<file path="src/rtl/uart_rx.sv">
// UART receiver: 1 start bit, 8 data bits LSB first, 1 stop bit, no parity.
// Bit timing (TICKS+1 clocks per bit) matches the team transmitter.
module uart_rx #(
  parameter int CLK_FREQ  = 100_000_000,
  parameter int BAUD_RATE = 9600
) (
  input  logic       clk,
  input  logic       rst,
  input  logic       rx,
  output logic [7:0] data,
  output logic       valid,
  output logic       frame_err,
  output logic       busy
);

  localparam int TICKS = CLK_FREQ / BAUD_RATE;
  localparam int BIT   = TICKS + 1;
  localparam int HALF  = BIT / 2;
  localparam int CW    = $clog2(BIT + 1);

  localparam logic [CW-1:0] BIT_LAST  = CW'(BIT - 1);
  localparam logic [CW-1:0] HALF_LAST = CW'(HALF - 1);

  if (TICKS < 4) begin : g_ticks_check
    $error("uart_rx: CLK_FREQ/BAUD_RATE must be at least 4");
  end

  typedef enum logic [2:0] {
    IDLE,
    START,
    DATA,
    STOP,
    WAIT_HIGH
  } state_e;

  logic [1:0]    sync_q;
  logic          rx_s;
  state_e        state_q;
  logic [CW-1:0] cnt_q;
  logic [2:0]    bit_idx_q;
  logic [7:0]    shift_q;
  logic [7:0]    data_q;
  logic          valid_q;
  logic          frame_err_q;
  logic          busy_q;

  // Two-flop synchronizer; the line idles high, so reset to 1 avoids a false start.
  always_ff @(posedge clk or posedge rst) begin
    if (rst) begin
      sync_q <= 2'b11;
    end else begin
      // NOTE: non-blocking assignments so each flop samples the pre-edge value of its neighbour.
      sync_q <= {sync_q[0], rx};
    end
  end

  assign rx_s = sync_q[1];

  always_ff @(posedge clk or posedge rst) begin
    if (rst) begin
      state_q     <= IDLE;
      cnt_q       <= '0;
      bit_idx_q   <= '0;
      shift_q     <= '0;
      data_q      <= 8'h00;
      valid_q     <= 1'b0;
      frame_err_q <= 1'b0;
      busy_q      <= 1'b0;
    end else begin
      // NOTE: pulses default low every cycle; the branches below only raise them.
      valid_q     <= 1'b0;
      frame_err_q <= 1'b0;

      unique case (state_q)
        IDLE: begin
          if (!rx_s) begin
            state_q <= START;
            cnt_q   <= '0;
            busy_q  <= 1'b1;
          end
        end

        START: begin
          // Re-check the line half a bit in so short glitches are ignored.
          if (cnt_q == HALF_LAST) begin
            cnt_q <= '0;
            if (!rx_s) begin
              state_q   <= DATA;
              bit_idx_q <= '0;
            end else begin
              state_q <= IDLE;
              busy_q  <= 1'b0;
            end
          end else begin
            cnt_q <= cnt_q + CW'(1);
          end
        end

        DATA: begin
          if (cnt_q == BIT_LAST) begin
            cnt_q              <= '0;
            shift_q[bit_idx_q] <= rx_s;
            if (bit_idx_q == 3'd7) begin
              state_q <= STOP;
            end else begin
              bit_idx_q <= bit_idx_q + 3'd1;
            end
          end else begin
            cnt_q <= cnt_q + CW'(1);
          end
        end

        STOP: begin
          // Leaving at mid-stop lets a back-to-back start edge be caught.
          if (cnt_q == BIT_LAST) begin
            cnt_q <= '0;
            if (rx_s) begin
              data_q  <= shift_q;
              valid_q <= 1'b1;
              state_q <= IDLE;
              busy_q  <= 1'b0;
            end else begin
              frame_err_q <= 1'b1;
              state_q     <= WAIT_HIGH;
            end
          end else begin
            cnt_q <= cnt_q + CW'(1);
          end
        end

        WAIT_HIGH: begin
          if (rx_s) begin
            state_q <= IDLE;
            busy_q  <= 1'b0;
          end
        end

        default: begin
          state_q <= IDLE;
          busy_q  <= 1'b0;
        end
      endcase
    end
  end

  assign data      = data_q;
  assign valid     = valid_q;
  assign frame_err = frame_err_q;
  assign busy      = busy_q;

endmodule

</file>
<file path="config.mk">
export PLATFORM = ihp-sg13g2
export DESIGN_NAME = uart_rx
export DESIGN_NICKNAME = d
export VERILOG_FILES = /design/src/rtl/uart_rx.sv
export SDC_FILE = /design/constraint.sdc
export NUM_CORES = 1
export LEC_CHECK = 0
export ABC_AREA = 0
export BUFFER_PORTS_ARGS = -buffer_cell sg13g2_buf_2
export CORE_MARGIN = 30
export CORE_UTILIZATION = 50
export DETAILED_ROUTE_END_ITERATION = 8
export HOLD_SLACK_MARGIN = 0.15
export PLACE_DENSITY = 0.71
export SKIP_CTS_REPAIR_TIMING = 1
export SYNTH_ARGS = -nofsm -noshare
export SYNTH_HDL_FRONTEND = slang
export SYNTH_SLANG_ARGS = --single-unit
</file>
<file path="constraint.sdc">
create_clock -name clk -period 1.73 [get_ports clk]
set_clock_uncertainty 0.05 [all_clocks]
set_input_delay 0.0865 -clock clk [delete_from_list [all_inputs] [get_ports clk]]
set_output_delay 0.0865 -clock clk [all_outputs]
set_load 0.01 [all_outputs]
</file>
==> results of run 1 <==
final cells by class:
class	count	area (um2)	share of cell area
Clock buffer	9	131	0.0325
Sequential cell	41	2010	0.500
Inverter	11	59.9	0.0149
Multi-Input combinational cell	140	1540	0.382
Clock inverter	7	38.1	0.00948
Timing Repair Buffer	28	245	0.0609
worst max-delay path, delay by kind of cell, from the launching register on:
kind / cells / cell delay, ns
and+or+nand+nor: 4 / 0.82
DFF: 1 / 0.25
muxes: 1 / 0.23
cells by family after synthesis:
| logic type | count (synthesis) |
|---|---|
| flops | 41 |
| xor+xnor | 11 |
| mux | 17 |
| simple gates | 87 |
| compound gates | 25 |
| buf+inv | 17 |
worst max-delay path by stage:
stage / from / to / slack (ns) / cells past startpoint
floorplan: cnt_q[4] / data[0] / 0.43 / 5
global placement: cnt_q[4] / data[6] / 0.32 / 5
detailed placement: cnt_q[4] / data[4] / 0.26 / 5
CTS: cnt_q[4] / data[1] / 0.25 / 5
global route: cnt_q[4] / data[7] / 0.17 / 5
finish: cnt_q[4] / data[7] / 0.26 / 5
cells in the final DEF, fill, tap and decap left out, types with 3 or more instances in the layout:
cell	count
dfrbpq_1	41
xor2_1	10
nand3_1	11
or2_1	4
buf_1	13
a21o_1	3
nor3_1	10
a21oi_1	10
inv_1	18
buf_2	13
o21ai_1	6
nand2_1	9
nand2b_1	5
mux2_1	17
nor4_1	6
nor2b_1	5
a22oi_1	4
buf_4	9
and2_1	6
nor2_1	17
per-layer routing:
layer	up-vias	wire, um
Metal5	-	0
Metal4	0	144
Metal3	32	2440
Metal2	674	2950
Metal1	792	-
registers in the layout, indices dropped and copies added (netlist names):
signal / count
data: 8
cnt_q: 14
busy: 1
frame_err: 1
bit_idx_q: 3
valid: 1
shift_q: 8
sync_q: 2
state_q: 3
power groups by stage:
stage | Combinational [mW] | Clock (mW) | Sequential (mW)
finish | 0.135 | 0.424 | 1.42
global route | 0.151 | 0.469 | 1.43
CTS | 0.132 | 0.435 | 1.42
detailed placement | 0.132 | 0 | 1.44
global placement | 0.128 | 0 | 1.43
floorplan | 0.105 | 0 | 1.42
==> results.tsv, run 1 <==
metric	value	unit
synth.top_cells.by_count	41 x dfrbpq_1, 17 x mux2_1, 17 x nor2_1	
clkTransAtPathRegs	0.05	ns
crit_chain	and2_2 -> and4_2 -> nand2_2 -> nor3_2 -> mux2_1	
drv_fanout	0	
rr_worst_depth	5	
start_util	0.517	
synth.area.top_cells	dfrbpq_1 55%, mux2_1 8.4%, xor2_1 4.0%	
cts_buffers	9	
total_power	1.98	mW
end_kind	flop	
fin_hold_ws	0.147	ns
rsz0062_at_grt	no	
place_ws	0.261	ns
final_layout_size_suffix_gt1_frac	0.127	
startpoint_type	flop	
clockPowerShare	0.214	
setup_ws	0.263	ns
path_max_fanout	8	
first_global_vias	1495	
cts_tree	built	
final.setup.tns	0	ns
seq_power_share	0.717	
post-route-period-util	0.848	
yosysTopAreaCell	dfrbpq_1	
synthCells	198	
max-clock-path-buffers	2	
ys_seq_area_frac	0.547	
r2r-end	data[7]	
reg2reg_from	cnt_q[4]	
p_leak	206	nW
synth_flop_cell	dfrbpq_1	
first_pass_iters	4	
ff2ff_setup_slack	0.26	ns
use_metal4	0	
slew_violations	0	
final_util	0.566	
wire_per_inst	23.5	um
drt_iter0_drc	67	
vias	1498	
switching_share	0.174	
dieHeight	146	um
drc	0	
synth-xor-area-share	0.0435	
areaGrowthSynthToFinish	9.38	%
synth_comb_area_leader	simple AND/OR/NAND/NOR gates	
routed_wl	5.54	mm
nWellTaps	0	
grt_util_metal3	0.0606	
powerDensity	492	mW/mm2
ys_ff_latch	41	
finalInstanceArea	0.00402	mm2
grt_max_degree	9	
io_pins	14	
ant_nets	0	
yosysMostFrequentCell	dfrbpq_1	
arrival	1.53	ns
vias_per_cell	6.35	
htreeDepth	3	
placed_cells	218	
fillers	402	
max_stage_delay	0.33	ns
antenna_found_initial	0	
tightest_slew	0.344	ns
dieArea	0.0212	mm2
post_dp_cell_area	0.00382	mm2
cts_root_buf	buf_4	
syn_nets	201	
hold_viol	0	
die_w	146	um
fmaxAchievable	682	MHz
synthSimpleGateAreaFrac	0.221	
globalRouteOverflowTotal	0	
relSlewSlack	0.863	
busiest_layer	Metal2	
row_count	22	
min_path_type	input pin to async pin	
muxShareOfSynthArea	0.0840	
period_needed	1.47	ns
syn_area	0.00367	mm2
ir_drop	4.97	mV
io_buffers	13	
cts_sinks	41	
synth_compound_area_frac	0.0696	
hpwl	4.17	mm
grt.total_usage	0.0372	
p_int	1.63	mW
diodes	0	
drv_cap	0	
status	completed	
ys_warn_count	1	
metal2_usage	0.0915	
worstSetupPathType	flop to flop	
place_congestion	0.479	
yosysTopAreaCellShare	0.547	
final_nets	234	
pwr-share-comb	0.068	
grt_first_pass_wirelength	8.94	mm
ys_types	34	
crit_path_top_delay_cell	nor3_2	
switching_power	344	uW
avgSynthCellArea	18.6	um2
setup_viol	0	
stdcell_count	236	
core	0.00711	mm2
cp.required	1.79	ns
clk_latency	0.23	ns
No activity file was read; power rests on OpenSTA's default activity.
==> run 2, diff against run 1 <==
ABC_AREA = 1   (was 0)
clock period = 1.4 ns   (was 1.73 ns; I/O delays follow)
==> results.tsv, run 2 <==
metric	value	unit	change
diodes	0		unchanged
stdcell_count	304		+29%
min_path_type	flop to flop		
io_buffers	13		unchanged
first_global_vias	1799		+20%
tightest_slew	0.239	ns	-0.105 ns
place_congestion	0.499		+4.0%
max-clock-path-buffers	2		unchanged
clkTransAtPathRegs	0.04	ns	about the same
startpoint_type	flop		
largest_register	cnt_q		
nWellTaps	0		unchanged
syn_area	0.00385	mm2	+4.9%
synth_flop_cell	dfrbpq_1		
max_stage_delay	0.25	ns	-0.08 ns
metal4_wirelength	111	um	-23%
cts_buffers	9		unchanged
dieHeight	148	um	+1.4%
wire_per_inst	19.7	um	-16%
path_max_fanout	8		unchanged
final_nets	302		+29%
drv_fanout	0		unchanged
hpwl	4.62	mm	+11%
row_count	23		+4.5%
dieArea	0.0218	mm2	+2.9%
status	completed		
crit_top_cell	inv_1		
end_kind	flop		
io_pins	14		unchanged
first_pass_iters	4		unchanged
ys_ff_latch	41		unchanged
final_cell_mix	53 x nand2_1, 41 x dfrbpq_1, 40 x inv_1, 36 x nor2_1, 20 x nand3_1		
cts_sinks	41		unchanged
yosysTopAreaCell	dfrbpq_1		
globalRouteOverflowTotal	0		unchanged
synth.top_cells.by_count	53 x nand2_1, 41 x dfrbpq_1, 36 x nor2_1		
synth.area.top_cells	dfrbpq_1 52%, nand2_1 10%, nor2_1 6.8%		
drv_cap	0		unchanged
ir_drop	6.47	mV	+30%
start_util	0.507		-0.00970
ant_nets	0		unchanged
die_w	148	um	+1.4%
relSlewSlack	0.905		+0.0419
synthCells	262		+32%
final_common_cell	nand2_1		
grt_max_degree	9		unchanged
vias	1729		+15%
ys_warn_count	1		unchanged
grt_first_pass_wirelength	10.1	mm	+12%
vias_per_cell	5.69		-10%
cts_root_buf	buf_4		
post-route-period-util	0.891		+0.0430
placed_cells	286		+31%
slew_violations	0		unchanged
drt_iter0_drc	128		+91%
yosysTopAreaCellShare	0.521		-0.0255
powerDensity	686	mW/mm2	+39%
ys_seq_area_frac	0.521		-0.0255
htreeDepth	3		unchanged
drt-metal2-wl	3.00	mm	+1.5%
arrival	1.31	ns	-0.22 ns
crit_path_top_delay_cell	dfrbpq_1		
yosysMostFrequentCell	nand2_1		
areaGrowthSynthToFinish	9.75	%	
final_layout_size_suffix_gt1_frac	0.115		-0.0120
final.setup.tns	0	ns	unchanged
wl_metal3	2.87	mm	+18%
worstSetupPathType	flop to flop		
hold_viol	0		unchanged
cp.required	1.46	ns	-0.33 ns
core	0.00760	mm2	+6.9%
setup_viol	0		unchanged
p_leak	225	nW	+8.8%
cts_tree	built		
rsz0062_at_grt	no		
largest_reg_flops	14		unchanged
routed_wl	5.98	mm	+8.0%
antenna_found_initial	0		unchanged
avgSynthCellArea	14.7	um2	-21%
fmaxAchievable	802	MHz	+18%
clk_latency	0.23	ns	about the same
grt.total_usage	0.0403		+0.00308
ys_types	30		-12%
period_needed	1.25	ns	-0.220 ns
total_power	2.90	mW	+47%
crit_chain	inv_1 -> nor3_1 -> inv_1 -> nor2_1 -> nand2_2 -> buf_1 -> mux2_1		
drc	0		unchanged
syn_nets	265		+32%
==> run 2: cell types whose count changed after synthesis, sizes merged, moves of 13 or more <==
cell,change
inv,+25
mux2,-13
nand2,+44
nor2,+21
==> run 2: worst max-delay path, delay by kind of cell, from the launching register on <==
kind	cells	cell delay, ns
DFF	1	0.25
buffers and inverters	3	0.30
muxes	1	0.16
and+or+nand+nor	3	0.38
==> run 2: cells by family (layout without fill, tap and decap cells) <==
family | after synthesis | after routing | synth area share
compound gates | 36 | 36 | 0.0899
xor+xnor | 1 | 1 | 0.00377
buf+inv | 39 | 81 | 0.0654
flops | 41 | 41 | 0.521
mux | 4 | 4 | 0.0188
simple gates | 141 | 141 | 0.301
==> run 2: per-layer routing <==
| layer | share of wire | track usage |
|---|---|---|
| Metal5 | 0 | 0 |
| Metal4 | 0.019 | 0 |
| Metal3 | 0.48 | 0.0682 |
| Metal2 | 0.50 | 0.0955 |
==> run 2: metrics by stage <==
| step | area (um2) | util | hold WS (ns) | setup WS (ns) |
|---|---|---|---|---|
| after floorplan | 3850 | - | 0.0708 | 0.353 |
| after global placement | 4030 | 0.530 | 0.129 | 0.201 |
| after detailed placement | 4030 | 0.530 | 0.129 | 0.164 |
| after CTS | 4200 | 0.553 | -0.118 | 0.156 |
| after global routing | 4230 | 0.557 | 0.154 | 0.0302 |
| final | 4230 | 0.557 | 0.146 | 0.153 |
==> run 2: final timing paths <==
path / from / endpoint / slack, ns / depth (start not counted)
min: sync_q[0] / sync_q[1] / 0.15 / 0
min reg2reg: sync_q[0] / sync_q[1] / 0.15 / 0
max reg2reg: state_q[0] / data[7] / 0.15 / 7
max in group asynchronous: rst / cnt_q[2] / 0.44 / 5
min in group asynchronous: rst / shift_q[2] / 0.46 / 3
max: state_q[0] / data[7] / 0.15 / 7
==> run 2: layout make-up <==
cell class                      count  area, um2
Inverter                           36        205
Clock inverter                      7       38.1
Fill cell                         439       3370
Sequential cell                    41       2010
Clock buffer                        9        131
Timing Repair Buffer               29        254
Multi-Input combinational cell    182       1590
==> run 2: power by group <==
| part | internal, mW | switching, mW | total [mW] |
|---|---|---|---|
| logic | 0.199 | 0.376 | 0.574 |
| clock network | 0.251 | 0.273 | 0.524 |
| registers | 1.73 | 0.0727 | 1.80 |
==> run 3, diff against run 2 <==
CORE_ASPECT_RATIO = 0.5   (was not set)
==> results.tsv, run 3 (synthesis results as in run 2) <==
metric	value	unit	change
status	completed		
relSlewSlack	0.914		+0.00934
place_congestion	0.457		-8.4%
io_pins	14		unchanged
drt_iter0_drc	123		-3.9%
fmaxAchievable	785	MHz	-2.1%
path_buf_inv	4		+1
post_dp_cell_area	0.00404	mm2	+0.18%
globalRouteOverflowTotal	0		unchanged
crit_chain	inv_1 -> nor3_1 -> inv_1 -> nor2_1 -> nand2_2 -> buf_1 -> buf_1 -> nand2_1 -> o21ai_1		
fillers	413		-5.9%
post-route-period-util	0.910		+0.0191
placed_cells	287		+0.35%
max-clock-path-buffers	2		unchanged
slew_violations	0		unchanged
final_nets	303		+0.33%
cts_sinks	41		unchanged
cts_buffers	9		unchanged
areaGrowthSynthToFinish	9.93	%	
path_delay_family	buffers and inverters		
final_common_cell	nand2_1		
vias_per_cell	5.60		-1.5%
place_ws	0.140	ns	-0.0244 ns
io_buffers	13		unchanged
worstSetupPathType	flop to flop		
ant_nets	0		unchanged
startpoint_type	flop		
cts_tree	built		
setup_ws	0.126	ns	-0.0267 ns
clk_latency	0.23	ns	about the same
row_count	16		-30%
routed_wl	6.15	mm	+2.8%
finalInstanceArea	0.00424	mm2	+0.17%
hpwl	4.88	mm	+5.6%
fin_hold_ws	0.153	ns	+0.00624 ns
tightest_slew	0.216	ns	-0.0234 ns
drv_cap	0		unchanged
grt_max_degree	9		unchanged
dieHeight	122	um	-17%
grt_first_pass_wirelength	10.1	mm	+0.79%
multiInputGateArea	0.00159	mm2	unchanged
setup_viol	0		unchanged
core	0.00749	mm2	-1.4%
rsz0062_at_grt	no		
start_util	0.515		+0.00713
cts_root_buf	buf_4		
cp.required	1.46	ns	about the same
drt-metal2-wl	3.28	mm	+9.6%
drv_fanout	0		unchanged
ff2ff_setup_slack	0.13	ns	-0.03 ns
clkTransAtPathRegs	0.04	ns	about the same
final_cell_mix	53 x nand2_1, 41 x dfrbpq_1, 40 x inv_1, 36 x nor2_1, 20 x nand3_1		
drc	0		unchanged
grt.total_usage	0.0392		-0.00109
crit_path_top_delay_cell	dfrbpq_1		
path_max_fanout	8		unchanged
largest_register	cnt_q		
powerDensity	685	mW/mm2	-0.23%
first_global_vias	1700		-5.5%
wl_metal3	2.67	mm	-6.9%
dieArea	0.0225	mm2	+2.9%
nWellTaps	0		unchanged
antenna_found_initial	0		unchanged
p_leak	218	nW	-2.8%
hold_viol	0		unchanged
period_needed	1.27	ns	+0.0267 ns
ir_drop	18.3	mV	+180%
metal4_wirelength	186	um	+68%
diodes	0		unchanged
first_pass_iters	4		unchanged
max_stage_delay	0.26	ns	about the same
min_path_type	flop to flop		
arrival	1.33	ns	+0.02 ns
die_w	184	um	+25%
end_kind	flop		
final.setup.tns	0	ns	unchanged
htreeDepth	3		unchanged
vias	1708		-1.2%
regArea	0.00201	mm2	unchanged
final_layout_size_suffix_gt1_frac	0.115		-0.000377
largest_reg_flops	14		unchanged
stdcell_count	305		+0.33%
wire_per_inst	20.1	um	+2.5%
run 3: changes by cell type in the layout (fill, tap and decap cells not counted), sizes merged:
cell,previous run,this run
buf,36,37
run 3: through the flow:
step | util | total power [mW]
final | 0.566 | 2.90
after global placement | 0.539 | 2.38
after global routing | 0.566 | 3.06
after detailed placement | 0.539 | 2.40
after floorplan | - | 2.24
after CTS | 0.561 | 2.92
run 3: cell type report:
| cell class | count | area share |
|---|---|---|
| Sequential cell | 41 | 0.474 |
| Multi-Input combinational cell | 182 | 0.376 |
| Timing Repair Buffer | 30 | 0.0617 |
| Inverter | 36 | 0.0484 |
| Clock buffer | 9 | 0.0308 |
| Clock inverter | 7 | 0.00899 |
run 3: path summary, 6_finish.rpt:
check / from / endpoint / depth (start not counted)
setup reg to reg: state_q[0] / data[5] / 9
setup / recovery: state_q[0] / data[5] / 9
hold / removal: sync_q[0] / sync_q[1] / 0
hold reg to reg: sync_q[0] / sync_q[1] / 0
min in group asynchronous: rst / shift_q[1] / 3
max in group asynchronous: rst / cnt_q[9] / 5
run 3: where the power goes:
group / internal, mW / switching [mW] / total [mW]
Clock: 0.251 / 0.270 / 0.521
Combinational: 0.199 / 0.377 / 0.575
Sequential: 1.73 / 0.0724 / 1.80
Total: 2.18 / 0.719 / 2.90
run 3: layer usage:
metal | track usage | part of all wire
Metal3 | 0.0630 | 0.43
Metal5 | 0 | 0
Metal4 | 0 | 0.030
Metal2 | 0.0983 | 0.53
